## config.mk

```make
export PLATFORM = ihp-sg13g2
export DESIGN_NAME = bus_arbiter
export DESIGN_NICKNAME = d
export VERILOG_FILES = /design/src/rtl/bus_arbiter.sv
export SDC_FILE = /design/constraint.sdc
export NUM_CORES = 1
export LEC_CHECK = 0
export BUFFER_PORTS_ARGS = -buffer_cell sg13g2_buf_2
export CORE_AREA = 18 18 81 84
export DETAILED_ROUTE_END_ITERATION = 12
export DIE_AREA = 0 0 99 102
export PLACE_DENSITY = 0.54
export SLEW_MARGIN = 20
export SYNTH_ARGS = -nofsm -noshare
export SYNTH_HDL_FRONTEND = slang
export SYNTH_SLANG_ARGS = --single-unit
export TNS_END_PERCENT = 10
```

## constraint.sdc

```tcl
create_clock -name clock -period 1 [get_ports clock]
set_input_delay 0.05 -clock clock [delete_from_list [all_inputs] [get_ports clock]]
set_output_delay 0.05 -clock clock [all_outputs]
set_load 0.01 [all_outputs]
```

## src/rtl/bus_arbiter.sv

```systemverilog
`default_nettype none
// ============================================================================
// Module      : bus_arbiter
// Description : Round-robin arbiter for the shared system bus. A requesting
//               master receives a one-cycle one-hot grant pulse; the arbiter
//               then tracks that master's tenure through the shared
//               begin/end/error lines and only re-arbitrates once the bus
//               has returned to IDLE.
// Revision    : 1.0 - initial release
// ----------------------------------------------------------------------------
// Parameters
//   NUM_MASTERS     number of requesters (2..16)
//   TIMEOUT_CYCLES  watchdog limit in cycles (1..255), used only when the
//                   BUS_ARBITER_TIMEOUT_EN macro is defined
// Ports
//   clock               system clock, rising edge
//   reset               asynchronous active-high reset
//   request             per-master level-sensitive bus request
//   begin_transactionIN shared bus begin_transaction (OR of all masters)
//   end_transactionIN   shared bus end_transaction
//   errorIN             shared bus error, terminates the current tenure
//   granted             one-hot grant pulse, one cycle wide
//   current_master      index of the last or current bus owner
//   bus_idle            high while the arbiter is in IDLE (registered)
//   timeout             one-cycle pulse when the watchdog fires
// Configuration
//   BUS_ARBITER_TIMEOUT_EN  when defined, an 8-bit watchdog abandons a
//                           granted master that never begins a transaction;
//                           when undefined, timeout is tied low and the
//                           arbiter waits for begin indefinitely.
// ============================================================================
module bus_arbiter #(
    parameter int NUM_MASTERS    = 4,
    parameter int TIMEOUT_CYCLES = 16
) (
    input  logic                           clock,
    input  logic                           reset,
    input  logic [NUM_MASTERS-1:0]         request,
    input  logic                           begin_transactionIN,
    input  logic                           end_transactionIN,
    input  logic                           errorIN,
    output logic [NUM_MASTERS-1:0]         granted,
    output logic [$clog2(NUM_MASTERS)-1:0] current_master,
    output logic                           bus_idle,
    output logic                           timeout
);

    localparam int                 c_IDX_W       = $clog2(NUM_MASTERS);
    localparam logic [c_IDX_W:0]   c_NUM_MASTERS = (c_IDX_W+1)'(NUM_MASTERS);
    localparam logic [c_IDX_W:0]   c_ONE         = (c_IDX_W+1)'(1);

    // ------------------------------------------------------------------------
    // Elaboration-time parameter range checks
    // ------------------------------------------------------------------------
    if (NUM_MASTERS < 2 || NUM_MASTERS > 16) begin : g_badNumMasters
        $error("bus_arbiter: NUM_MASTERS must be in 2..16");
    end
    if (TIMEOUT_CYCLES < 1 || TIMEOUT_CYCLES > 255) begin : g_badTimeout
        $error("bus_arbiter: TIMEOUT_CYCLES must be in 1..255");
    end

    typedef enum logic [1:0] {
        S_IDLE       = 2'd0,
        S_GRANT      = 2'd1,
        S_WAIT_BEGIN = 2'd2,
        S_BUSY       = 2'd3
    } state_t;

    state_t               r_state;
    logic [c_IDX_W-1:0]   r_rrPtr;

    logic                 w_anyReq;
    logic [c_IDX_W-1:0]   w_winner;
    logic [c_IDX_W:0]     w_probe;
    logic [c_IDX_W:0]     w_winnerInc;
    logic [c_IDX_W-1:0]   w_nextPtr;
    logic                 w_release;

    // ------------------------------------------------------------------------
    // Winner selection: first set request at or after r_rrPtr, wrapping.
    // The loop walks offsets from the far end down to zero so that the
    // nearest requester (smallest offset) is the last one written and wins.
    // ------------------------------------------------------------------------
    always_comb begin
        w_anyReq = |request;
        w_winner = '0;
        w_probe  = '0;
        for (int i = NUM_MASTERS - 1; i >= 0; i--) begin
            w_probe = {1'b0, r_rrPtr} + (c_IDX_W+1)'(i);
            if (w_probe >= c_NUM_MASTERS) begin
                w_probe = w_probe - c_NUM_MASTERS;
            end
            if (request[w_probe[c_IDX_W-1:0]]) begin
                w_winner = w_probe[c_IDX_W-1:0];
            end
        end
    end

    // Pointer moves one past the winner so it cannot win back-to-back
    // while anyone else is asking.
    always_comb begin
        w_winnerInc = {1'b0, w_winner} + c_ONE;
        if (w_winnerInc == c_NUM_MASTERS) begin
            w_nextPtr = '0;
        end else begin
            w_nextPtr = w_winnerInc[c_IDX_W-1:0];
        end
    end

    // A tenure that has not yet begun ends on an error, or on a begin that
    // arrives together with its own end (single-cycle transaction).
    always_comb begin
        w_release = errorIN || (begin_transactionIN && end_transactionIN);
    end

`ifdef BUS_ARBITER_TIMEOUT_EN
    localparam logic [7:0] c_TIMEOUT = 8'(TIMEOUT_CYCLES);

    logic [7:0] r_wdCount;
    logic [7:0] w_wdNext;
    logic       w_wdExpired;

    // The count includes the GRANT cycle, so the watchdog fires exactly
    // TIMEOUT_CYCLES edges after the grant edge.
    always_comb begin
        w_wdNext    = r_wdCount + 8'd1;
        w_wdExpired = (w_wdNext >= c_TIMEOUT);
    end
`else
    assign timeout = 1'b0;
`endif

    // ------------------------------------------------------------------------
    // Arbitration FSM with registered outputs
    // ------------------------------------------------------------------------
    always_ff @(posedge clock or posedge reset) begin
        if (reset) begin
            r_state        <= S_IDLE;
            r_rrPtr        <= '0;
            granted        <= '0;
            current_master <= '0;
            bus_idle       <= 1'b1;
`ifdef BUS_ARBITER_TIMEOUT_EN
            timeout        <= 1'b0;
            r_wdCount      <= '0;
`endif
        end else begin
            // Grant and timeout are single-cycle pulses.
            granted <= '0;
`ifdef BUS_ARBITER_TIMEOUT_EN
            timeout <= 1'b0;
`endif
            case (r_state)
                S_IDLE: begin
                    // begin/end/error are deliberately ignored here.
                    if (w_anyReq) begin
                        r_state        <= S_GRANT;
                        granted        <= NUM_MASTERS'(1) << w_winner;
                        current_master <= w_winner;
                        r_rrPtr        <= w_nextPtr;
                        bus_idle       <= 1'b0;
`ifdef BUS_ARBITER_TIMEOUT_EN
                        r_wdCount      <= '0;
`endif
                    end
                end

                S_GRANT: begin
                    if (begin_transactionIN) begin
                        r_state <= S_BUSY;
`ifdef BUS_ARBITER_TIMEOUT_EN
                    end else if (w_wdExpired) begin
                        r_state  <= S_IDLE;
                        bus_idle <= 1'b1;
                        timeout  <= 1'b1;
                    end else begin
                        r_state   <= S_WAIT_BEGIN;
                        r_wdCount <= w_wdNext;
`else
                    end else begin
                        r_state <= S_WAIT_BEGIN;
`endif
                    end
                end

                S_WAIT_BEGIN: begin
                    if (w_release) begin
                        r_state  <= S_IDLE;
                        bus_idle <= 1'b1;
                    end else if (begin_transactionIN) begin
                        r_state <= S_BUSY;
`ifdef BUS_ARBITER_TIMEOUT_EN
                    end else if (w_wdExpired) begin
                        r_state  <= S_IDLE;
                        bus_idle <= 1'b1;
                        timeout  <= 1'b1;
                    end else begin
                        r_wdCount <= w_wdNext;
`endif
                    end
                end

                S_BUSY: begin
                    if (end_transactionIN || errorIN) begin
                        r_state  <= S_IDLE;
                        bus_idle <= 1'b1;
                    end
                end

                default: begin
                    r_state  <= S_IDLE;
                    bus_idle <= 1'b1;
                end
            endcase
        end
    end

endmodule
`default_nettype wire

```

Word level (Yosys, flattened, before mapping)
Index checks and enable logic that the tools add are counted.

cells by class
  add/subtract/negate cells = 8
  order comparisons = 8
  equal/unequal tests = 8
  shift operators = 1
  multiplexer cells = 29
  reduce and logical (&&, ||, !) cells = 9

operators with widths
  operator               number
  $mux W2                13
  $lt A2 B3 Y1 const B   4
  $ge A3 B3 Y1 const B   3
  $bmux W1 S2            4
  $mux W1                8
  $mux W4                2
  $pmux W2 S4            1
  $sub A2 B1 Y2 const B  4
  $add A2 B1 Y3 const B  2
  $add A2 B2 Y3 const B  2
  $ne A2 B2 Y1 const B   3
  $eq A2 B2 Y1 const B   2
  $reduce_and A4 Y1      1
  $reduce_or A4 Y1       1
  $shl A1 B2 Y4 const A  1
  $eq A3 B3 Y1 const B   1
  $ge A2 B3 Y1 const B   1
  $ne A3 B3 Y1 const B   1
  $pmux W1 S3            1
  $reduce_and A3 Y1      1
  $reduce_bool A3 Y1     1
  $eq A2 B1 Y1 const B   1
  $logic_not A2 Y1       1
  $logic_or A1 B1 Y1     2
  other kinds (2)        2

storage, ports and cells
  bits in registers = 11
  word-level logic and storage cells = 68

Logic depth before layout (Yosys ltp)
Gate-level depths: netlist (run 1).

  depth after elaboration = 12
  mapped depth = 5
  gate-level depth less buffers = 5

Worst setup path before layout (run 1)
OpenSTA, ideal clock, no wires.

  kind = register to register
  start = register r_rrPtr[1]
  end = register granted[3]
  setup time = 0.117 ns
  data arrival time = 0.841 ns
  data required time = 0.883 ns
  path slack = 0.042 ns
  stages on the path, launching flop included = 5
  path buffers = 0
  clock period less this slack = 0.958 ns
  path through = dfrbpq_1 mux2_1 a221oi_1 nor2b_2 and2_1

on the way
  word-level cells in the longest chain between the ends = 12
  elaborated cells on any way between the ends = 30

RTL lines
  what                                                  line    source
  start: declaration                                    70      logic [c_IDX_W-1:0] r_rrPtr;
  start signal: assignment                              160     r_rrPtr <= w_nextPtr;
  $add A2 B2 Y3                                         89      w_probe = {1'b0, r_rrPtr} + (c_IDX_W+1)'(i);
  $ge A3 B3 Y1 / $sub A2 B1 Y2 (equally long branches)  90, 91
  $mux W2                                               90      if (w_probe >= c_NUM_MASTERS) begin
  $bmux W1 S2                                           93      if (request[w_probe[c_IDX_W-1:0]]) begin
  $mux W1 (not written as such)                         93
  $mux W2 (3 in a row)                                  93
  $mux W2 *                                             93
  $shl A1 B2 Y4 *                                       158     granted <= NUM_MASTERS'(1) << w_winner;
  $mux W4 *                                             156     if (w_anyReq) begin
  $mux W4 *                                             153     case (r_state)
  end signal: assignment                                158
  end: declaration                                      42      output logic [NUM_MASTERS-1:0] granted,

Mark *: on every way between the ends. The rest lies on a longest branch, timed or not. The select of a mux whose other input is x is not followed.
A chain may end at the register's enable or synchronous reset.

Worst setup path after layout (run 1)
  start = register r_rrPtr[1]
  end = register r_rrPtr[1]

on the way
  word-level cells in the longest chain between the ends = 12
  elaborated cells on any way between the ends = 30

RTL lines
  what                                                  line    source
  $add A2 B2 Y3                                         89
  $ge A3 B3 Y1 / $sub A2 B1 Y2 (equally long branches)  90, 91
  $mux W2                                               90
  $bmux W1 S2                                           93
  $mux W1 (not written as such)                         93
  $mux W2 (3 in a row)                                  93
  $mux W2 *                                             93
  $add A2 B1 Y3 *                                       102     w_winnerInc = {1'b0, w_winner} + c_ONE;
  $eq A3 B3 Y1                                          103     if (w_winnerInc == c_NUM_MASTERS) begin
  $mux W2 *                                             103

Marked as above.

==> results_tabular.tex, run 1 <==
\begin{tabular}{lr}
\hline
Metric & Value \\
\hline
\multicolumn{2}{l}{\textbf{Timing}} \\
Final critical delay including setup and external delays & approximately 970 ps \\
Final sum of negative setup slack & 0 ps \\
Number of failing setup endpoints in the final timing report & 0 \\
Max Clock Skew & between 2 and 2.5 ps \\
Rel. slew slack & between 90 and 100\% \\
FMAX & roughly 1000 MHz \\
Tightest Pin Transition & 168 ps \\
Final period utilization & roughly 97\% \\
Final hold viol count & 0 \\
Unrepaired setup endpoints after global routing & yes \\
Number of max-fanout violations in the final report & 0 \\
Final Max Tran Viols & 0 \\
\multicolumn{2}{l}{\textbf{Clock network}} \\
Number of H-tree levels & 1 \\
Clock latency of the later-clocked register in the worst-skew pair & approximately 160 ps \\
Clock buffer count from CTS & 3 \\
Total clock sinks & 11 \\
Hold bufs inserted after CTS & 0 \\
Number of buffers between clock root and the deepest sink & 2 \\
Root Driver & buf\_2 \\
TritonCTS clock tree & built \\
Clock slew at reported path FFs & $\sim$60 ps \\
\multicolumn{2}{l}{\textbf{Floorplan}} \\
Standard-cell rows & 17 \\
Effective utilization at floorplan & approximately a quarter \\
Well tap count & 0 \\
Height of the die & 102 µm \\
Top Ports & 17 \\
Die Width & 99 µm \\
Area of the core & 4010 µm² \\
Total Die Area & around 10000 µm² \\
\multicolumn{2}{l}{\textbf{Route}} \\
DR pass1 iterations & 3 \\
Via count of the routed design & around 470 \\
Drt first-iter violations & 29 \\
Via count normalized by instance count & 5.90 \\
ANT nets after route & 0 \\
Post-detailed-route DRC marker count & 0 \\
Wire length reported by the detailed router & between 1.5 and 2 mm \\
Mean routed wirelength per cell & 21.2 µm \\
\multicolumn{2}{l}{\textbf{Worst setup path}} \\
Longest individual stage delay on the worst path & about 210 ps \\
Sort of element at the start of the critical path & flip-flop \\
Buf/Inv on CP & 1 \\
Reg2reg path depth & 5 \\
Top fanout value on the critical path & 2 \\
Max stage delay cell, worst path & dfrbpq\_2 \\
CP Data Required Time & approximately 1000 ps \\
Dominant delay contributor by cell family on the critical path & compound AO/OA/AOI/OAI gates \\
Data arrival time at the worst-slack endpoint & 1000 ps \\
Chain of cells forming the critical path & mux2\_1 -> a221oi\_1 -> buf\_2 -> xnor2\_1 -> o21ai\_1 \\
Start-to-end type of the worst setup path & reg2reg \\
Endpoint kind of the worst setup timing path & flip-flop \\
Stages on the worst setup path & 5 \\
\multicolumn{2}{l}{\textbf{Yosys}} \\
Synth top area cells & dfrbpq\_1, nor2\_1, a21oi\_1 \\
Post-synthesis instance area & around 970 µm² \\
Synthesized Nets & 68 \\
Number of unique standard cell types used by synthesis & 22 \\
Library cell with the largest summed area after synthesis & dfrbpq\_1 \\
Library cell with the highest instance count after synthesis & dfrbpq\_1 \\
List of most frequent post-synthesis cells & dfrbpq\_1, inv\_1, nor2\_1, a21oi\_1 \\
Number of synthesis warnings & 1 \\
Number of cells produced by synthesis & between 50 and 60 \\
Register area share after synthesis & 55.5\% \\
Prevailing post-synth register cell & dfrbpq\_1 \\
Synthesized flop and latch total & 11 \\
Top cell type's share of synthesized area & $\sim$56\% \\
Avg Inst Size Synth & about 16 µm² \\
\multicolumn{2}{l}{\textbf{Power}} \\
Total power & approximately 1.5 mW \\
Power Density & between 1000 and 1500 nW/µm² \\
Peak supply drop & 3.14 mV \\
Standby leakage power & between 150 and 200 nW \\
\multicolumn{2}{l}{\textbf{Finish}} \\
Antenna diodes & 0 \\
Final cell count without fillers & 80 \\
Layout overhead on the synthesized area & 19.4\% \\
Final layout net count & 90 \\
Ratio of cells with drive above 1 in the final layout & 31.3\% \\
Final core occ & between 20\% and 30\% \\
\multicolumn{2}{l}{\textbf{Outcome}} \\
Outcome & complete, no violations \\
\multicolumn{2}{l}{\textbf{Global route}} \\
First-pass GRT wire length & roughly 2.8 mm \\
Largest net degree at the start of global routing & 9 \\
Global route total overflow & 0 \\
Initial antenna violation count & 0 \\
Total routing usage reported by global routing & about 2.5\% \\
Number of global-route vias before repair & 463 \\
\multicolumn{2}{l}{\textbf{Place}} \\
Placed Instances & between 70 and 80 \\
Port-buffer cells & 15 \\
Detailed placer's ending HPWL & 1.37 mm \\
Global placement routability congestion & 0.454 \\
\multicolumn{2}{l}{\textbf{Worst hold path}} \\
Worst hold path class & in2reg \\
Worst hold path stage count & 3 \\
\multicolumn{2}{l}{\textbf{Job}} \\
MaxCap Viol Count & 0 \\
\hline
\end{tabular}
area by class of cell:
class / count / area [µm²]
Sequential cell: 11 / 541
Clock buffer: 3 / 27.2
Multi-Input combinational cell: 37 / 365
Timing Repair Buffer: 19 / 171
Inverter: 8 / 43.5
Tie cell: 1 / 7.26
Fill cell: 280 / 2850
Clock inverter: 1 / 5.44
report_power, final:
group / switching, mW / internal (mW)
sequential: 0.0630 / 0.835
combinational: 0.230 / 0.215
clock: 0.0891 / 0.0629
total: 0.382 / 1.11
timing repair:
item,4_1_cts,5_1_grt
gates resized for setup,0,4
endpoints found under the setup margin,0,7
setup buffers,0,0
worst paths after layout:
| path | start | to | slack, ps |
|---|---|---|---|
| setup / recovery | r_rrPtr[1] | r_rrPtr[1] | 30 |
| hold / removal | end_transactionIN | r_state[0] | 100 |
| setup reg to reg | r_rrPtr[1] | r_rrPtr[1] | 30 |
| hold reg to reg | bus_idle | bus_idle | 300 |
| max in group asynchronous | reset | current_master[0] | 650 |
| min in group asynchronous | reset | bus_idle | 150 |
kinds of logic after synthesis:
| family | Yosys count | synth area share [%] |
|---|---|---|
| AO/OA/AOI/OAI | 14 | 14.9 |
| XOR/XNOR | 1 | 1.50 |
| buffers and inverters | 10 | 6.73 |
| flip-flops | 11 | 55.5 |
| multiplexers | 1 | 1.87 |
| other | 1 | 0.748 |
| AND/OR/NAND/NOR | 21 | 18.7 |
metal layers:
metal | routed length (µm) | track usage, % | share of wire (%) | vias up
Metal2 | 937 | 6.54 | 55 | 221
Metal3 | 740 | 3.86 | 44 | 8
Metal5 | 0 | 0 | 0 | -
Metal1 | - | - | - | 243
Metal4 | 20 | 0 | 1.2 | 0
stage by stage:
step / setup WS (ps) / cell area (µm²) / hold WS, ps
after global placement: 88.4 / 1120 / 272
after global routing: -34.4 / 1160 / 104
after CTS: 14.8 / 1150 / 97.6
after floorplan: 41.8 / 971 / 185
after detailed placement: 41.0 / 1120 / 271
final: 33.6 / 1160 / 98.0
registers in the layout (all words and copies together), names as in the netlist:
register and cells:
r_state 2, current_master 2, bus_idle 1, granted 4
r_rrPtr 2
worst register-to-register path: stages, from the launching register on:
cell and delay (ps):
dfrbpq_2 210, mux2_1 170, a221oi_1 180, buf_2 130, xnor2_1 70, o21ai_1 90
placed cells by master, fill, tap and decap left out, types with 4 or more instances in the layout:
master,netlist,routed
nor2_1,7,7
inv_1,8,9
buf_2,0,21
a21oi_1,5,4
o21ai_1,4,4
dfrbpq_1,11,10
nand2_1,4,4
(Power assumes the default switching activity.)
==> run 2, diff against run 1 <==
--- a/config.mk
+++ b/config.mk
@@ -9,7 +9,7 @@
 export CORE_AREA = 18 18 81 84
 export DETAILED_ROUTE_END_ITERATION = 12
 export DIE_AREA = 0 0 99 102
-export PLACE_DENSITY = 0.54
+export PLACE_DENSITY = 0.53
 export SLEW_MARGIN = 20
 export SYNTH_ARGS = -nofsm -noshare
 export SYNTH_HDL_FRONTEND = slang
==> constraint.sdc (replaced) <==
create_clock -name clock -period 1.1 [get_ports clock]
set_input_delay 0.055 -clock clock [delete_from_list [all_inputs] [get_ports clock]]
set_output_delay 0.055 -clock clock [all_outputs]
set_load 0.01 [all_outputs]
==> run 2 against run 1 <==
Total power shrank 10%; combinational power shrank 15%; final cell count shrank 1.3%; final area shrank 1.7%; via count shrank 6.8%; utilization shrank 0.50 points; register-to-register slack is essentially flat; clock power shrank 8%; clock skew grew 1.2 ps; critical path depth shrank 1; count of clock-buffer cells in the layout is the same; critical path type unchanged.
==> results_tabular.tex, run 2 (synthesis gave the netlist of run 1 again) <==
\begin{tabular}{lr}
\hline
Metric & Value \\
\hline
\multicolumn{2}{l}{\textbf{Route}} \\
ANT nets after route & 0 \\
Via count normalized by instance count & around 5.6 \\
Wire length reported by the detailed router & between 1.5 and 2 mm \\
Drt first-iter violations & 14 \\
Total Metal4 wirelength after detailed routing & 30 µm \\
Routed Metal3 length & around 600 µm \\
Via count of the routed design & 440 \\
Post-detailed-route DRC marker count & 0 \\
Mean routed wirelength per cell & roughly 21 µm \\
DR pass1 iterations & 4 \\
Metal2 wire length & 1.06 mm \\
\multicolumn{2}{l}{\textbf{Floorplan}} \\
Total Die Area & $\sim$10000 µm² \\
Die Width & between 90 and 100 µm \\
Top Ports & 17 \\
Height of the die & around 100 µm \\
Well tap count & 0 \\
Area of the core & 4010 µm² \\
Standard-cell rows & 17 \\
Effective utilization at floorplan & 24.2\% \\
\multicolumn{2}{l}{\textbf{Clock network}} \\
Clock latency of the later-clocked register in the worst-skew pair & around 160 ps \\
Root Driver & buf\_2 \\
Count of instances resized after the clock tree is built & 0 \\
Number of H-tree levels & 1 \\
Clock slew at reported path FFs & approximately 70 ps \\
Total clock sinks & 11 \\
Clock buffer count from CTS & 3 \\
TritonCTS clock tree & built \\
Number of buffers between clock root and the deepest sink & 2 \\
\multicolumn{2}{l}{\textbf{Worst setup path}} \\
Sort of element at the start of the critical path & flip-flop \\
Endpoint kind of the worst setup timing path & flip-flop \\
Top fanout value on the critical path & 5 \\
Data arrival time at the worst-slack endpoint & between 1000 and 1500 ps \\
Start-to-end type of the worst setup path & reg2reg \\
CP Data Required Time & 1150 ps \\
\multicolumn{2}{l}{\textbf{Power}} \\
Peak supply drop & roughly 5.7 mV \\
Total power & between 1 and 1.5 mW \\
Power Density & between 1000 and 1500 nW/µm² \\
Standby leakage power & $\sim$180 nW \\
\multicolumn{2}{l}{\textbf{Finish}} \\
Ratio of cells with drive above 1 in the final layout & between 20 and 30\% \\
Commonest non-fill, non-tap cell in the layout & buf\_2 \\
Largest register by flop count & granted \\
Antenna diodes & 0 \\
Commonest cells after routing, fill and taps aside & buf\_2, dfrbpq\_1, inv\_1, nor2\_1, a21oi\_1 \\
Final layout net count & 89 \\
Max reg flops & 4 \\
Layout overhead on the synthesized area & 17.4\% \\
\multicolumn{2}{l}{\textbf{Outcome}} \\
Outcome & complete, no violations \\
\multicolumn{2}{l}{\textbf{Place}} \\
Detailed placer's ending HPWL & approximately 1.4 mm \\
Port-buffer cells & 15 \\
Global placement routability congestion & between 0.4 and 0.5 \\
\multicolumn{2}{l}{\textbf{Global route}} \\
First-pass GRT wire length & approximately 2.8 mm \\
Largest net degree at the start of global routing & 9 \\
Total routing usage reported by global routing & approximately 2.6\% \\
Number of global-route vias before repair & 411 \\
Initial antenna violation count & 0 \\
Global route total overflow & 0 \\
\multicolumn{2}{l}{\textbf{Timing}} \\
Number of max-fanout violations in the final report & 0 \\
Number of failing setup endpoints in the final timing report & 0 \\
Max Clock Skew & around 3.2 ps \\
Rel. slew slack & between 90\% and 100\% \\
Final Max Tran Viols & 0 \\
Tightest Pin Transition & 235 ps \\
Final period utilization & a little over nine tenths \\
FMAX & 938 MHz \\
Final critical delay including setup and external delays & 1070 ps \\
Final sum of negative setup slack & 0 ps \\
Final hold viol count & 0 \\
\multicolumn{2}{l}{\textbf{Job}} \\
MaxCap Viol Count & 0 \\
\multicolumn{2}{l}{\textbf{Worst hold path}} \\
Worst hold path class & in2reg \\
\hline
\end{tabular}
-- run 2: cell types whose count changed in the layout (fill, tap and decap cells not counted) --
cell	delta
buf_2	-3
buf_1	+2
a21oi_1	+1
a21oi_2	-1
dfrbpq_1	+1
dfrbpq_2	-1
-- run 2: layer usage --
metal / part of all wire (%) / track usage, % / vias to the layer above
Metal1: - / - / 243
Metal4: 1.8 / 0 / 0
Metal5: 0 / 0 / -
Metal3: 35 / 3.05 / 6
Metal2: 63 / 7.85 / 191
-- run 2: worst max-delay path: stages, from the launching register on --
cell and delay [ps]:
dfrbpq_1 240, mux2_1 190, a221oi_1 230, nor2b_2 200, and2_1 100
-- run 2: path summary, 6_finish.rpt --
kind                                        start                end  cells after the start  slack, ps
worst max-delay path                   r_rrPtr[1]         granted[3]                      4         30
worst min-delay path            end_transactionIN         r_state[0]                      3        110
worst max register to register         r_rrPtr[1]         granted[3]                      4         30
worst min register to register  current_master[1]  current_master[1]                      2        290
max in group asynchronous                   reset         r_rrPtr[0]                      3        670
min in group asynchronous                   reset         r_state[0]                      2        150
-- run 2: where the power goes --
group / switching [mW] / internal, mW
logic: 0.196 / 0.182
registers: 0.0663 / 0.756
clock network: 0.0823 / 0.0572
total: 0.345 / 0.995
-- run 2: repair_timing --
action                                  in CTS  in global routing
hold buffers                                 0                  0
endpoints found under the setup margin       0                  3
setup buffers                                0                  1
-- run 2: cell type report --
cell class                 count  area (µm²)
inverter                       8        43.5
tie                            1        7.26
clock inverter                 1        5.44
timing repair buffer          18         158
multi-input combinational     37         359
sequential                    11         539
fill                         279        2870
clock buffer                   3        27.2
-- run 2: through the flow --
step                      instances  hold slack, ps  setup slack [ps]  utilization, %  area [µm²]
final                            79             110              34.3            28.4        1140
after floorplan                  59             190               142               -         971
after detailed placement         74             278              63.7            27.4        1100
after global routing             79             110             -3.39            28.4        1140
after CTS                        78             107              37.0            28.2        1130
after global placement           74             275              91.8            27.4        1100
==> run 3, diff against run 2 <==
--- a/config.mk
+++ b/config.mk
@@ -9,7 +9,6 @@
 export CORE_AREA = 18 18 81 84
 export DETAILED_ROUTE_END_ITERATION = 12
 export DIE_AREA = 0 0 99 102
-export PLACE_DENSITY = 0.53
 export SLEW_MARGIN = 20
 export SYNTH_ARGS = -nofsm -noshare
 export SYNTH_HDL_FRONTEND = slang
==> run 3 against run 2 <==
Clock power about the same; count of clock-buffer cells in the layout is the same; sequential cell count stayed put; sequential share of layout area shrank 0.075 points; wire length is 2.1% higher; die area did not move; combinational power is 1% higher; final cell count is the same; critical endpoint is now r_rrPtr[1]; first-iteration DRC count decreased by 43%.
==> results_tabular.tex, run 3 (synthesis gave the netlist of run 1 again) <==
\begin{tabular}{lr}
\hline
Metric & Value \\
\hline
\multicolumn{2}{l}{\textbf{Outcome}} \\
Outcome & complete, no violations \\
\multicolumn{2}{l}{\textbf{Job}} \\
MaxCap Viol Count & 0 \\
\multicolumn{2}{l}{\textbf{Global route}} \\
Number of global-route vias before repair & $\sim$430 \\
First-pass GRT wire length & 2.77 mm \\
Global route total overflow & 0 \\
Largest net degree at the start of global routing & 9 \\
Total routing usage reported by global routing & around 2.6\% \\
Initial antenna violation count & 0 \\
\multicolumn{2}{l}{\textbf{Clock network}} \\
Total clock sinks & 11 \\
Number of buffers between clock root and the deepest sink & 2 \\
Clock latency of the later-clocked register in the worst-skew pair & 160 ps \\
Count of instances resized after the clock tree is built & 0 \\
Clock slew at reported path FFs & approximately 70 ps \\
TritonCTS clock tree & built \\
Hold bufs inserted after CTS & 0 \\
Number of H-tree levels & 1 \\
Root Driver & buf\_2 \\
Clock buffer count from CTS & 3 \\
\multicolumn{2}{l}{\textbf{Finish}} \\
Commonest non-fill, non-tap cell in the layout & buf\_2 \\
Antenna diodes & 0 \\
Ratio of cells with drive above 1 in the final layout & roughly a quarter \\
Final layout net count & between 80 and 90 \\
Layout overhead on the synthesized area & 17.6\% \\
Max reg flops & 4 \\
Commonest cells after routing, fill and taps aside & buf\_2, dfrbpq\_1, inv\_1, nor2\_1, a21oi\_1 \\
Largest register by flop count & granted \\
\multicolumn{2}{l}{\textbf{Route}} \\
Highest Signal Layer & Metal4 \\
Mean routed wirelength per cell & roughly 22 µm \\
ANT nets after route & 0 \\
Via count normalized by instance count & between 5 and 6 \\
Metal2 wire length & just over 1 mm \\
DR pass1 iterations & 4 \\
Wire length reported by the detailed router & approximately 1.7 mm \\
Routed Metal3 length & between 600 and 700 µm \\
Via count of the routed design & approximately 430 \\
Post-detailed-route DRC marker count & 0 \\
Drt first-iter violations & 8 \\
Total Metal4 wirelength after detailed routing & 55 µm \\
\multicolumn{2}{l}{\textbf{Timing}} \\
Number of failing setup endpoints in the final timing report & 0 \\
Final hold viol count & 0 \\
Unrepaired setup endpoints after global routing & no \\
Final critical delay including setup and external delays & approximately 1000 ps \\
Tightest Pin Transition & roughly 230 ps \\
FMAX & roughly 1000 MHz \\
Final period utilization & between 90 and 100\% \\
Number of max-fanout violations in the final report & 0 \\
Max Clock Skew & between 5 and 6 ps \\
Final sum of negative setup slack & 0 ps \\
Rel. slew slack & about nine tenths \\
Final Max Tran Viols & 0 \\
\multicolumn{2}{l}{\textbf{Power}} \\
Peak supply drop & 6.06 mV \\
Total power & roughly 1.3 mW \\
Power Density & approximately 1200 nW/µm² \\
Standby leakage power & 181 nW \\
\multicolumn{2}{l}{\textbf{Floorplan}} \\
Top Ports & 17 \\
Standard-cell rows & 17 \\
Area of the core & between 4000 and 5000 µm² \\
Effective utilization at floorplan & around 24\% \\
Well tap count & 0 \\
Total Die Area & between 10000 and 15000 µm² \\
Die Width & 99 µm \\
Height of the die & 102 µm \\
\multicolumn{2}{l}{\textbf{Worst setup path}} \\
Reg2reg path depth & 5 \\
CP Data Required Time & around 1100 ps \\
Start-to-end type of the worst setup path & reg2reg \\
RR Startpoint & r\_rrPtr[1] \\
Endpoint kind of the worst setup timing path & flip-flop \\
Setup slack on the worst flop-to-flop path & 80 ps \\
Data arrival time at the worst-slack endpoint & 1050 ps \\
Critical register-to-register path endpoint & r\_rrPtr[1] \\
Sort of element at the start of the critical path & flip-flop \\
Top fanout value on the critical path & 5 \\
\multicolumn{2}{l}{\textbf{Place}} \\
Global placement routability congestion & around 0.44 \\
Detailed placer's ending HPWL & about 1.4 mm \\
Port-buffer cells & 15 \\
\multicolumn{2}{l}{\textbf{Worst hold path}} \\
Worst hold path stage count & 3 \\
Hold Path Sink & r\_state[0] \\
Worst hold path class & in2reg \\
Launch point of the worst hold path & end\_transactionIN \\
\hline
\end{tabular}
==> run 3: changes by cell type in the layout (fill, tap and decap cells not counted) <==
cell,before,now
buf_1,3,2
buf_2,18,19
==> run 3: metal layers <==
| layer | track usage, % | vias up |
|---|---|---|
| Metal1 | - | 244 |
| Metal4 | 0 | 0 |
| Metal2 | 6.96 | 171 |
| Metal5 | 0 | - |
| Metal3 | 3.79 | 13 |
==> run 3: power by group <==
part / internal [mW] / switching [mW]
logic: 0.185 / 0.199
clock network: 0.0572 / 0.0795
registers: 0.756 / 0.0649
==> run 3: worst max-delay path: stages, from the launching register on <==
cell      delay (ps)
dfrbpq_1         240
mux2_1           180
a221oi_1         180
buf_2            130
xnor2_1           70
o21ai_1          100
==> run 3: repair_timing <==
item	4_1_cts	5_1_grt
setup endpoints to repair	0	3
setup buffers	0	1
endpoints found under the hold margin	0	0
==> run 3: worst max-delay path by stage <==
stage	start	end	slack [ps]
floorplan	r_rrPtr[1]	granted[3]	140
global placement	r_rrPtr[1]	granted[3]	100
detailed placement	r_rrPtr[1]	granted[1]	50
CTS	r_rrPtr[1]	granted[1]	30
global route	r_rrPtr[1]	r_rrPtr[1]	30
finish	r_rrPtr[1]	r_rrPtr[1]	80
==> run 3: cell type report <==
type,instances,area [µm²]
fill,288,2870
sequential,11,539
multi-input combinational,37,359
timing repair buffer,18,160
inverter,8,43.5
clock buffer,3,27.2
tie,1,7.26
clock inverter,1,5.44
==> run 3: stage by stage <==
step	cell area [µm²]	util, %	setup slack, ps	hold slack, ps	std cells
2_1_floorplan	971	-	142	190	59
6_report	1140	28.5	77.6	125	79
3_5_place_dp	1100	27.4	49.4	281	74
3_3_place_gp	1100	27.4	103	275	74
5_1_grt	1140	28.5	30.4	130	79
4_1_cts	1130	28.2	28.1	122	78
